===== src/rtl/gray_pkg.sv =====
// Shared helpers for the Gray-code counter: direction encodings and
// binary/Gray conversion functions sized for the widest legal counter.
package gray_pkg;

  // Widest counter the helpers support; narrower values are zero-extended.
  localparam int MAX_WIDTH = 16;

  localparam logic DIR_UP   = 1'b1;
  localparam logic DIR_DOWN = 1'b0;

  // Binary to Gray: each Gray bit is the XOR of a binary bit and its upper neighbour.
  function automatic logic [MAX_WIDTH-1:0] bin2gray(input logic [MAX_WIDTH-1:0] b);
    return b ^ (b >> 1);
  endfunction

  // Gray to binary: prefix XOR from the MSB down. Zero-extended upper bits
  // contribute nothing, so the result is valid for any narrower width.
  function automatic logic [MAX_WIDTH-1:0] gray2bin(input logic [MAX_WIDTH-1:0] g);
    logic [MAX_WIDTH-1:0] b;
    b[MAX_WIDTH-1] = g[MAX_WIDTH-1];
    for (int i = MAX_WIDTH - 2; i >= 0; i--) begin
      b[i] = b[i+1] ^ g[i];
    end
    return b;
  endfunction

endpackage


===== src/rtl/gray_code_counter.sv =====
// Up/down binary counter with a registered Gray-code image, synchronous
// load and a one-cycle wrap pulse. The Gray output comes straight from a
// flop so it can be sampled safely from another clock domain.
module gray_code_counter
  import gray_pkg::*;
#(
  parameter int          WIDTH       = 4,
  parameter int unsigned RESET_VALUE = 32'd0
) (
  input  logic             Clock_In,
  input  logic             Reset_In,
  input  logic             Enable_In,
  input  logic             Up_Down_In,
  input  logic             Load_In,
  input  logic [WIDTH-1:0] Load_Data_In,
  output logic [WIDTH-1:0] Binary_Data_Out,
  output logic [WIDTH-1:0] Gray_Data_Out,
  output logic             Wrap_Out
);

  localparam logic [WIDTH-1:0]     RESET_BIN    = RESET_VALUE[WIDTH-1:0];
  localparam logic [MAX_WIDTH-1:0] RESET_GRAY_W = bin2gray(MAX_WIDTH'(RESET_BIN));
  localparam logic [WIDTH-1:0]     RESET_GRAY   = RESET_GRAY_W[WIDTH-1:0];
  localparam logic [WIDTH-1:0]     MAX_COUNT    = {WIDTH{1'b1}};
  localparam logic [WIDTH-1:0]     ONE          = {{(WIDTH-1){1'b0}}, 1'b1};
  localparam logic [WIDTH-1:0]     ZERO         = {WIDTH{1'b0}};

  logic [WIDTH-1:0]     bin_r;
  logic [WIDTH-1:0]     gray_r;
  logic                 wrap_r;

  logic [WIDTH-1:0]     next_bin_s;
  logic [MAX_WIDTH-1:0] next_gray_wide_s;
  logic [WIDTH-1:0]     next_gray_s;
  logic                 next_wrap_s;

  // Next-state selection: load beats count, count beats hold; the Gray image
  // is derived from the next binary value so both registers stay in step.
  always_comb begin
    next_bin_s  = bin_r;
    next_wrap_s = 1'b0;
    if (Load_In) begin
      next_bin_s  = Load_Data_In;
      next_wrap_s = 1'b0;
    end else if (Enable_In) begin
      if (Up_Down_In == DIR_UP) begin
        next_bin_s  = bin_r + ONE;
        next_wrap_s = (bin_r == MAX_COUNT);
      end else begin
        next_bin_s  = bin_r - ONE;
        next_wrap_s = (bin_r == ZERO);
      end
    end else begin
      next_bin_s  = bin_r;
      next_wrap_s = 1'b0;
    end
    next_gray_wide_s = bin2gray(MAX_WIDTH'(next_bin_s));
    next_gray_s      = next_gray_wide_s[WIDTH-1:0];
  end

  // State register for binary count, Gray image and wrap pulse; reset wins over everything.
  always_ff @(posedge Clock_In) begin
    if (Reset_In) begin
      bin_r  <= RESET_BIN;
      gray_r <= RESET_GRAY;
      wrap_r <= 1'b0;
    end else begin
      bin_r  <= next_bin_s;
      gray_r <= next_gray_s;
      wrap_r <= next_wrap_s;
    end
  end

  assign Binary_Data_Out = bin_r;
  assign Gray_Data_Out   = gray_r;
  assign Wrap_Out        = wrap_r;

endmodule


===== config.mk =====
export PLATFORM = asap7
export DESIGN_NAME = gray_code_counter
export DESIGN_NICKNAME = d
export VERILOG_FILES = /design/src/rtl/gray_pkg.sv /design/src/rtl/gray_code_counter.sv
export SDC_FILE = /design/constraint.sdc
export NUM_CORES = 1
export LEC_CHECK = 0
export ABC_AREA = 0
export BUFFER_PORTS_ARGS = -buffer_cell BUFx2_ASAP7_75t_R
export CORE_AREA = 1 1 5.2 5.4
export CORNER = WC
export DETAILED_ROUTE_END_ITERATION = 10
export DIE_AREA = 0 0 6.2 6.4
export MAX_ROUTING_LAYER = M5
export PLACE_DENSITY = 0.72
export SYNTH_ARGS = -nofsm -noshare
export SYNTH_HDL_FRONTEND = slang
export SYNTH_SLANG_ARGS = --single-unit

===== constraint.sdc =====
# times in ps, capacitances in fF
create_clock -name Clock_In -period 370 [get_ports Clock_In]
set_clock_uncertainty 10 [all_clocks]
set_input_delay 18.5 -clock Clock_In [delete_from_list [all_inputs] [get_ports Clock_In]]
set_output_delay 18.5 -clock Clock_In [all_outputs]
set_load 5 [all_outputs]

==> results of run 1 <==
## final timing paths
path	end	slack, ps	from
worst max-delay path	Gray_Data_Out[1]	-18	Binary_Data_Out[0]
worst min-delay path	Binary_Data_Out[1]	3	Reset_In
worst max register to register	Gray_Data_Out[1]	-18	Binary_Data_Out[0]
worst min register to register	Gray_Data_Out[2]	127	Binary_Data_Out[3]
## critical path, stage by stage (launching register included)
cell      delay, ps
DFFHQNx1         93
INVx3            22
FAx1             64
NAND2x1          19
OA211x2          57
AOI21x1          32
XNOR2x2          59
AND2x2           29
## placed cells by master (no fill, tap or decap), drive strengths merged
master,count
FA,1
OR3,1
XOR2,3
OA211,1
BUF,28
AO21,2
NOR2,2
AND4,4
OAI21,2
XNOR2,1
AO31,1
INV,13
OR5,1
NAND2,3
NAND3,1
AND3,1
AND2,4
AOI21,1
DFFHQN,8
NOR3,1
OR4,3
OA21,2
## where the power goes
group / switching [W] / internal (W)
sequential: 0.00000103 / 0.0000228
combinational: 0.0000120 / 0.0000111
clock: 0.00000660 / 0.00000644
## final cells by class
type / count / area [um^2] / area share [%]
well taps: 32 / 0.933 / 9.22
multi-input cells: 35 / 4.10 / 40.5
flip-flops and latches: 8 / 2.33 / 23.1
clock buffers: 3 / 0.219 / 2.16
repair buffers: 25 / 1.84 / 18.2
inverters: 13 / 0.700 / 6.92
## through the flow
step	setup TNS, ps	hold WS, ps	worst slack [ps]	power (W)
CTS	-45.1	3.66	-21.0	0.0000603
detailed placement	-50.4	42.7	-19.5	0.0000475
global placement	-39.5	41.8	-16.9	0.0000474
finish	-39.0	2.70	-18.0	0.0000601
global route	-79.9	3.20	-31.6	0.0000622
floorplan	-127	3.59	-45.9	0.0000417
## layer usage
metal / vias to the layer above / wire length [um] / track usage (%)
M1: 241 / - / -
M2: 259 / 47 / 9.03
M3: 30 / 56 / 8.03
M4: 9 / 9 / 1.02
M5: 0 / 7 / 3.24
M6: 0 / 0 / -
M7: - / 0 / -
## registers in the layout, summed over array words and instances, names as in the netlist
| name | cells |
|---|---|
| Gray_Data_Out | 3 |
| Wrap_Out | 1 |
| Binary_Data_Out | 4 |
## logic make-up (layout without fill, tap and decap cells)
group | count (synthesis) | after routing | share of synthesized area, %
DFF | 8 | 8 | 31.9
AOI/OAI and AO/OA | 9 | 9 | 14.7
buffers and inverters | 15 | 41 | 12.2
adders and majority gates | 1 | 1 | 2.79
xor gates and xnor gates | 4 | 4 | 8.76
and+or+nand+nor | 21 | 21 | 29.7
## what timing repair did
item | in CTS | in global routing
endpoints found under the hold margin | 4 | 0
endpoints found under the setup margin | 3 | 4
hold buffers | 2 | 0
cloned | 0 | 0
gates resized for setup | 0 | 1
setup buffers | 0 | 0
==> impl_results.md, run 1 <==
* Worst Setup Path Type: reg -> reg
* First-pass GRT wire length at 212 um
* Share of layout cells above drive strength 1 at about three fifths
* Maximum vdd drop at between 1000 and 1500 uV
* Clk Latency, worst-skew pair at between 50 and 60 ps
* Die X at between 6 and 7 um
* TritonRoute pass-1 iters at 2
* Starting Density at roughly two fifths
* Most used flip-flop cell after synthesis: DFFHQNx1
* Number of global-route vias before repair at between 500 and 600
* Min Tclk post-route at between 300 and 400 ps
* Via density per instance at between 4 and 5
* Cell with the most instances after synthesis: DFFHQNx1
* TritonCTS buffer count at 3
* Fin worst setup slack at -18.0 ps
* Post-route cell area at 10.1 um^2
* GPL Wtd Cong at between 0.5 and 0.6
* # clock sinks at 8
* Worst endpoint required time at between 400 and 500 ps
* Status: complete, but fails checks
* Crit Path Max Fanout at 3
* Post-Syn Nets at 68
* R2R depth at 7
* Cell accounting for the most synthesized area: DFFHQNx1
* DR WL/cell at 1.03 um
* Tightest Pin Transition at a little under 70 ps
* Min-Delay Path Depth at 3
* Global-route usage over all layers at between 5 and 6%
* Final Max Slew Viols at 0
* Netlist cell types at 26
* Ys Warns at 1
* Max-cap violations at 0
* Clk buf depth at 2
* Unrepaired setup endpoints after global routing: true
* Arr. time, crit path at between 400 and 500 ps
* Port bufs at 17
* Top cell types by occurrence after synthesis: DFFHQNx1 (8), INVx2 (7), INVx1 (6)
* Final setup fails at 3
* DRC at 0
* Core area at between 15 and 20 um^2
* Grt ovf at 0
* Via count at ~540
* DRT iter0 DRCs at 4
* Root buf cell: BUFx2
* Critical Path Start Type: flop
* I/O pins at 18
* Cells after synthesis at 58
* Final core utilization at between 50% and 60%
* Post-layout net count at 96
* Fmax at approximately 2.6 GHz
* #FFs+latches synth at 8
* Cell Area, Synth at 7.32 um^2
* Ys async rst share at 0%
* Dpl cell area at between 9 and 10 um^2
* CTS tree: done
* Top area cells in the synthesized netlist: DFFHQNx1 (32%), XOR2x2 (6.6%), INVx2 (5.6%)
* LEAKAGE at 112 nW
* Row cnt at 16
* Rel. slew slack at about four fifths
* Part of the Yosys area used for sequential elements at 31.9%
* Failing checks: negative setup slack
* H-Tree Depth at 1
* Largest net degree at the start of global routing at 9
* CTS clock-pin slew for the worst setup and hold paths at approximately 23 ps
* DRT Wirelength at 120 um
* Dpl hpwl at around 100 um
* Die Y at about 6.4 um
* Post-Layout Cell Count at 116
* Synthesized area per cell at 0.126 um^2
* Final Hold Fails at 0
* Worst Setup End Kind: flop
* N_diodes at 0
* Worst Hold Class: in -> reg
* Synth top area share at about a third
* Die area at a little under 40 um^2
* ANT nets after route at 0
* Fillers at ~110
* Final period util at 105%
* Inst Count DP at roughly 110
* Area Growth Syn to Fin at 38.2%
* Pwr Density at a little under 6000 mW/mm^2
Power figures use the tool's default switching activity.
==> run 2, diff against run 1 <==
--- a/config.mk
+++ b/config.mk
@@ -5,14 +5,14 @@
 export SDC_FILE = /design/constraint.sdc
 export NUM_CORES = 1
 export LEC_CHECK = 0
-export ABC_AREA = 0
+export ABC_AREA = 1
 export BUFFER_PORTS_ARGS = -buffer_cell BUFx2_ASAP7_75t_R
-export CORE_AREA = 1 1 5.2 5.4
+export CORE_AREA = 1 1 5.5 5.7
 export CORNER = WC
 export DETAILED_ROUTE_END_ITERATION = 10
-export DIE_AREA = 0 0 6.2 6.4
+export DIE_AREA = 0 0 6.5 6.7
 export MAX_ROUTING_LAYER = M5
-export PLACE_DENSITY = 0.72
+export PLACE_DENSITY = 0.71
 export SYNTH_ARGS = -nofsm -noshare
 export SYNTH_HDL_FRONTEND = slang
 export SYNTH_SLANG_ARGS = --single-unit
==> run 2 against run 1 <==
The flow now finishes without violations. Clock power hardly changed. First-iteration DRC count is 75% lower. Synthesized cell count is 22% higher. Largest cell class unchanged.
==> impl_results.md, run 2 <==
* Cell accounting for the most synthesized area: DFFHQNx1 (unchanged)
* Port bufs at 17 (unchanged)
* GR Util M4 at 2.43% (was 1.02%)
* Post-route cell area at 11.4 um^2 (was 10.1 um^2)
* Grt M2 use at 8.33% (was 9.03%)
* Fmax at 2.71 GHz (was 2.58 GHz)
* Endpoint of the worst-slack reg-to-reg timing path: Gray_Data_Out[2] (was Gray_Data_Out[1])
* Fillers at 122 (was 106)
* Pwr Density at 5370 mW/mm^2 (was 5940 mW/mm^2)
* Maximum vdd drop at 2050 uV (was 1450 uV)
* TritonCTS buffer count at 3 (unchanged)
* Die area at 43.6 um^2 (was 39.7 um^2)
* GPL Wtd Cong at 0.548 (was 0.561)
* Core area at 20.3 um^2 (was 18.0 um^2)
* Post-Syn Nets at 81 (was 68)
* Synthesized area per cell at 0.120 um^2 (was 0.126 um^2)
* Dpl hpwl at 120 um (was 105 um)
* Hold slack final at 7.08 ps (was 2.70 ps)
* Max reg flops at 4 (unchanged)
* DRC at 0 (unchanged)
* Rel. slew slack at 74.8% (was 79.0%)
* Worst Setup Path Type: reg -> reg (unchanged)
* R2R depth at 9 (was 7)
* Status: finished clean (was complete, but fails checks)
* Crit Path Max Fanout at 3 (unchanged)
* Clk Latency, worst-skew pair at 55 ps (about the same)
* Cells after synthesis at 71 (was 58)
* Critical Path Start Type: flop (unchanged)
* Row cnt at 17 (was 16)
* Worst Setup End Kind: flop (unchanged)
* Reg2Reg Setup Slack at 0.4 ps (was -18 ps)
* Global-route usage over all layers at 5.86% (was 5.64%)
* DRT Wirelength at 134 um (was 120 um)
* Most common cell on crit path: AOI21x1
* Top cell types by occurrence after synthesis: AOI21x1 (8), DFFHQNx1 (8), INVx1 (7) (was DFFHQNx1 (8), INVx2 (7), INVx1 (6))
* Crit-path cells: INVx3, FAx1, OR2x2, AOI21x1, INVx2, NAND3x1, AOI21x1, NAND2x1, NAND2x2 (was INVx3, FAx1, NAND2x1, OA211x2, AOI21x1, XNOR2x2, AND2x2)
* Worst Hold Class: in -> reg (unchanged)
* Starting Density at 42.0% (was 40.7%)
* Grt ovf at 0 (unchanged)
* Max-cap violations at 0 (unchanged)
* Via density per instance at 4.80 (was 4.65)
* H-Tree Depth at 1 (unchanged)
* Number of global-route vias before repair at 690 (was 589)
* Largest net degree at the start of global routing at 8 (was 9)
* Most used flip-flop cell after synthesis: DFFHQNx1 (unchanged)
* Clk buf depth at 2 (unchanged)
* I/O pins at 18 (unchanged)
* Min-Delay Path Depth at 3 (unchanged)
* Share of layout cells above drive strength 1 at 49.0% (was 60.7%)
* Gr busiest metal: M3 (was M2)
* Synth top area share at 27.4% (was 31.9%)
* Final Max Slew Viols at 0 (unchanged)
* First-pass GRT wire length at 248 um (was 212 um)
* Worst path top cell family by delay: simple AND/OR/NAND/NOR gates (was flip-flops)
* Final period util at 99.9% (was 105%)
* Commonest non-fill, non-tap cell in the layout: BUFx2 (unchanged)
* Arr. time, crit path at 395 ps (was 429 ps)
* Tightest Pin Transition at 80.5 ps (was 67.2 ps)
* Post-layout net count at 110 (was 96)
* ANT nets after route at 0 (unchanged)
* Ys Warns at 1 (unchanged)
* DRT iter0 DRCs at 1 (was 4)
* CTS tree: done (unchanged)
* Commonest cells after routing, fill and taps aside: BUFx2 (29), DFFHQNx1 (8), AOI21x1 (8) (was BUFx2 (27), DFFHQNx1 (8), INVx1 (6))
* Final setup fails at 0 (was 3)
* TritonRoute pass-1 iters at 2 (unchanged)
* Critical Path Max Stage Delay at 91 ps (was 93 ps)
* Worst endpoint required time at 395 ps (was 411 ps)
* Min Tclk post-route at 370 ps (was 388 ps)
* M3 Use GR at 8.97% (was 8.03%)
* Register area at 2.33 um^2 (unchanged)
* Top area cells in the synthesized netlist: DFFHQNx1 (27%), AOI21x1 (11%), NAND3x1 (7.5%) (was DFFHQNx1 (32%), XOR2x2 (6.6%), INVx2 (5.6%))
* Unrepaired setup endpoints after global routing: true (unchanged)
* CTS clock-pin slew for the worst setup and hold paths at 25 ps (was 23 ps)
* Worst Hold Launch: Load_Data_In[1] (was Reset_In)
* Via count at 633 (was 539)
* Hold endpoint: Gray_Data_Out[1] (was Binary_Data_Out[1])
* LEAKAGE at 121 nW (was 112 nW)
* Die Y at 6.70 um (was 6.40 um)
* Cell Area, Synth at 8.53 um^2 (was 7.32 um^2)
* Part of the Yosys area used for sequential elements at 27.4% (was 31.9%)
* Crit-path slowest cell: DFFHQNx1 (unchanged)
* Multi-input logic area at 5.09 um^2 (was 4.10 um^2)
* Die X at 6.50 um (was 6.20 um)
* Post-CTS sizing at 0 (unchanged)
* Dpl cell area at 11.1 um^2 (was 9.74 um^2)
* # clock sinks at 8 (unchanged)
* Root buf cell: BUFx2 (unchanged)
* Netlist cell types at 22 (was 26)
* N_diodes at 0 (unchanged)
* DR WL/cell at 1.02 um (was 1.03 um)
* Area Growth Syn to Fin at 34.2% (was 38.2%)
* Buf/Inv on CP at 2 (was 1)
* FF-to-FF Start: Binary_Data_Out[0] (unchanged)
* #FFs+latches synth at 8 (unchanged)
* Final Hold Fails at 0 (unchanged)
* Ys async rst share at 0% (unchanged)
[run 2: changes by cell type after synthesis, sizes merged, moves of 3 or more]
cell,delta
NOR2,+5
NAND2,+4
INV,+3
AOI21,+7
AND4,-4
XOR2,-3
NAND3,+3
[run 2: cell families (layout without fill, tap and decap cells)]
family	Yosys count	count (layout)	share of synthesized area (%)
adders and majority gates	1	1	2.39
xor gates and xnor gates	1	1	1.88
buffers and inverters	18	45	13.0
AOI/OAI and AO/OA	18	18	23.9
and+or+nand+nor	25	25	31.5
DFF	8	8	27.4
[run 2: worst max-delay path by stage]
stage,depth (start not counted),end,slack [ps],startpoint
finish,9,Gray_Data_Out[2],0.4,Binary_Data_Out[0]
global route,9,Gray_Data_Out[2],-19,Binary_Data_Out[0]
CTS,9,Gray_Data_Out[2],0.1,Binary_Data_Out[1]
detailed placement,9,Gray_Data_Out[2],-1,Binary_Data_Out[0]
global placement,9,Gray_Data_Out[2],5,Binary_Data_Out[0]
floorplan,9,Gray_Data_Out[2],-14,Binary_Data_Out[0]
[run 2: cell type report]
type                    count  area share, %
flip-flops and latches      8           20.4
well taps                  34           8.66
inverters                  16           8.03
repair buffers             26           16.6
multi-input cells          45           44.5
clock buffers               3           1.91
[run 2: timing repair]
item | CTS | global route
setup buffers | 1 | 0
pin swaps | 2 | 3
hold buffers | 1 | 0
hold endpoints to repair | 3 | 0
setup endpoints to repair | 1 | 4
gates cloned | 0 | 0
[run 2: stage by stage]
step | power, W | setup TNS (ps) | worst slack, ps | util [%] | cells
6_report | 0.0000615 | 0 | 0.379 | 56.3 | 132
5_1_grt | 0.0000637 | -41.9 | -18.7 | 56.3 | 132
4_1_cts | 0.0000619 | 0 | 0.0967 | 56.3 | 132
3_5_place_dp | 0.0000487 | -1.41 | -1.41 | 54.5 | 127
3_3_place_gp | 0.0000486 | 0 | 4.77 | 54.5 | 127
2_1_floorplan | 0.0000429 | -20.8 | -14.1 | - | 71
[run 2: power by group]
part | internal (W) | total (W) | switching, W
Sequential | 0.0000225 | 0.0000237 | 0.00000117
Combinational | 0.00000978 | 0.0000246 | 0.0000147
Clock | 0.00000645 | 0.0000132 | 0.00000675
Total | 0.0000388 | 0.0000615 | 0.0000226
[run 2: tightest hold or removal path, delay by kind of cell]
| family | cells | cell delay [ps] |
|---|---|---|
| AO/OA/AOI/OAI | 2 | 49 |
| buffers and inverters | 1 | 24 |
[run 2: metal layers]
metal / share of wire [%] / wire, um / vias to the layer above
M1: - / - / 275
M2: 35 / 47 / 316
M3: 47 / 63 / 32
M4: 10 / 14 / 10
M5: 6.7 / 9 / 0
M6: 0 / 0 / 0
M7: 0 / 0 / -
==> run 3, diff against run 2 <==
--- a/config.mk
+++ b/config.mk
@@ -6,13 +6,17 @@
 export NUM_CORES = 1
 export LEC_CHECK = 0
 export ABC_AREA = 1
+export ABC_CLOCK_PERIOD_IN_PS = 370
 export BUFFER_PORTS_ARGS = -buffer_cell BUFx2_ASAP7_75t_R
-export CORE_AREA = 1 1 5.5 5.7
+export CELL_PAD_IN_SITES_DETAIL_PLACEMENT = 1
+export CELL_PAD_IN_SITES_GLOBAL_PLACEMENT = 1
+export CORE_AREA = 1 1 5.7 6.8
 export CORNER = WC
 export DETAILED_ROUTE_END_ITERATION = 10
-export DIE_AREA = 0 0 6.5 6.7
+export DIE_AREA = 0 0 6.7 7.8
 export MAX_ROUTING_LAYER = M5
-export PLACE_DENSITY = 0.71
+export PLACE_DENSITY_LB_ADDON = 0.1
+export REMOVE_ABC_BUFFERS = 1
 export SYNTH_ARGS = -nofsm -noshare
 export SYNTH_HDL_FRONTEND = slang
 export SYNTH_SLANG_ARGS = --single-unit
==> run 3 against run 2 <==
Count of clock-buffer cells in the layout did not move. Global-route usage is 0.11 points lower. Power grew 1.0%. Design area is 3.1% higher. The flow now finishes with violations (negative setup slack).
==> impl_results.md, run 3 (synthesized netlist as in run 2, its figures left out) <==
* Status: complete, but fails checks (was finished clean)
* Failing checks: negative setup slack
* Rel. slew slack at 75.3% (was 74.8%)
* Grt ovf at 0 (unchanged)
* Inst Count DP at 137 (was 127)
* Max-cap violations at 0 (unchanged)
* Fin worst setup slack at -0.368 ps (was 0.379 ps)
* Port bufs at 17 (unchanged)
* Commonest non-fill, non-tap cell in the layout: BUFx2 (unchanged)
* Seq pwr share at 38.1% (was 38.6%)
* Final setup fails at 1 (was 0)
* Fmax at 2.70 GHz (was 2.71 GHz)
* Post-layout net count at 112 (was 110)
* Via count at 622 (was 633)
* DRT Wirelength at 164 um (was 134 um)
* Starting Density at 32.4% (was 42.0%)
* Final period util at 100% (was 99.9%)
* CTS clock-pin slew for the worst setup and hold paths at 25 ps (about the same)
* # clock sinks at 8 (unchanged)
* DRC at 0 (unchanged)
* Worst Hold Class: in -> reg (unchanged)
* Worst endpoint required time at 398 ps (was 395 ps)
* Core area at 26.3 um^2 (was 20.3 um^2)
* Row cnt at 21 (was 17)
* Combinational share of power at 40.6% (was 39.9%)
* Post-CTS sizing at 0 (unchanged)
* Min Tclk post-route at 370 ps (about the same)
* Share of layout cells above drive strength 1 at 50.0% (was 49.0%)
* LEAKAGE at 122 nW (was 121 nW)
* Largest net degree at the start of global routing at 8 (unchanged)
* Unrepaired setup endpoints after global routing: true (unchanged)
* Clock Power Share at 21.2% (was 21.5%)
* Final Max Slew Viols at 0 (unchanged)
* Clk buf depth at 2 (unchanged)
* Pre-CTS setup slack at -9.02 ps (was -1.41 ps)
* Clk Latency, worst-skew pair at 55 ps (about the same)
* TritonCTS buffer count at 3 (unchanged)
* DRT iter0 DRCs at 14 (was 1)
* Die X at 6.70 um (was 6.50 um)
* Worst Setup End Kind: flop (unchanged)
* R2R depth at 9 (unchanged)
* Max reg flops at 4 (unchanged)
* Sw Ratio at 36.8% (about the same)
* Die area at 52.3 um^2 (was 43.6 um^2)
* Root buf cell: BUFx2 (unchanged)
* Number of global-route vias before repair at 687 (was 690)
* Crit Path Max Fanout at 3 (unchanged)
* Pwr Density at 5270 mW/mm^2 (was 5370 mW/mm^2)
* Dpl cell area at 11.4 um^2 (was 11.1 um^2)
* I/O pins at 18 (unchanged)
* ANT nets after route at 0 (unchanged)
* H-Tree Depth at 1 (unchanged)
* Die Y at 7.80 um (was 6.70 um)
* Area Growth Syn to Fin at 38.3% (was 34.2%)
* TritonRoute pass-1 iters at 2 (unchanged)
* Post-route cell area at 11.8 um^2 (was 11.4 um^2)
* CTS tree: done (unchanged)
* Dpl hpwl at 148 um (was 120 um)
* Critical Path Start Type: flop (unchanged)
* Min-Delay Path Depth at 3 (unchanged)
* Post-Layout Cell Count at 142 (was 132)
* Via density per instance at 4.38 (was 4.80)
* Commonest cells after routing, fill and taps aside: BUFx2 (31), DFFHQNx1 (8), AOI21x1 (8) (was BUFx2 (29), DFFHQNx1 (8), AOI21x1 (8))
* First-pass GRT wire length at 278 um (was 248 um)
* N_diodes at 0 (unchanged)
* Worst Setup Path Type: reg -> reg (unchanged)
* Cell internal pwr at 0.0000391 W (was 0.0000388 W)
* Switch Pwr at 0.0000229 W (was 0.0000226 W)
* Arr. time, crit path at 399 ps (was 395 ps)
* Tightest Pin Transition at 79.0 ps (was 80.5 ps)
* Final Hold Fails at 0 (unchanged)
* DR WL/cell at 1.15 um (was 1.02 um)
* GPL Wtd Cong at 0.545 (was 0.548)
* Global-route usage over all layers at 5.75% (was 5.86%)
* Maximum vdd drop at 2500 uV (was 2050 uV)
[run 3: cell count changes in the layout (fill, tap and decap cells not counted)]
cell,delta
BUFx2,+2
INVx2,+2
INVx3,-2
[run 3: layer usage]
layer	track usage [%]	part of all wire (%)	wire length (um)
M3	9.54	52	85
M2	8.37	37	61
M7	-	0	0
M4	1.66	4.3	7
M5	1.83	5.5	9
M6	-	0	0
[run 3: per-stage QoR]
stage	TNS [ps]	util, %	power [W]	hold slack, ps
4_1_cts	-5.49	44.5	0.0000627	0.494
5_1_grt	-32.0	44.8	0.0000645	2.69
6_report	-0.368	44.8	0.0000621	1.51
2_1_floorplan	-58.7	-	0.0000419	3.69
3_3_place_gp	-2.82	43.4	0.0000493	52.1
3_5_place_dp	-9.02	43.4	0.0000495	52.8
[run 3: worst max-delay path: stages (launching register included)]
cell and delay [ps]:
DFFHQNx1 90, INVx2 22, FAx1 47, OR2x2 51, AOI21x1 25, INVx2 17, NAND3x1 15, AOI21x1 31
NAND2x1 26, NAND2x2 19
[run 3: path summary, 6_finish.rpt]
check,endpoint,slack [ps],startpoint
max,Gray_Data_Out[2],-0.4,Binary_Data_Out[1]
min,Wrap_Out,2,Reset_In
max reg2reg,Gray_Data_Out[2],-0.4,Binary_Data_Out[1]
min reg2reg,Wrap_Out,128,Binary_Data_Out[2]
[run 3: area by class of cell]
type,instances,area [um^2]
fillers,215,14.5
flip-flops and latches,8,2.33
inverters,16,0.889
multi-input cells,45,5.09
clock buffers,3,0.219
repair buffers,28,2.04
well taps,42,1.22
[run 3: power by group through the flow]
stage / clock [W] / combinational, W / sequential, W
floorplan: 0 / 0.0000177 / 0.0000243
global placement: 0 / 0.0000249 / 0.0000243
detailed placement: 0 / 0.0000251 / 0.0000244
CTS: 0.0000136 / 0.0000253 / 0.0000238
global route: 0.0000141 / 0.0000266 / 0.0000238
finish: 0.0000132 / 0.0000252 / 0.0000237
[run 3: what timing repair did]
action | 4_1_cts | 5_1_grt
setup endpoints to repair | 2 | 5
endpoints found under the hold margin | 3 | 0
setup buffers | 0 | 1
pin swaps | 6 | 7
hold buffers | 1 | 0
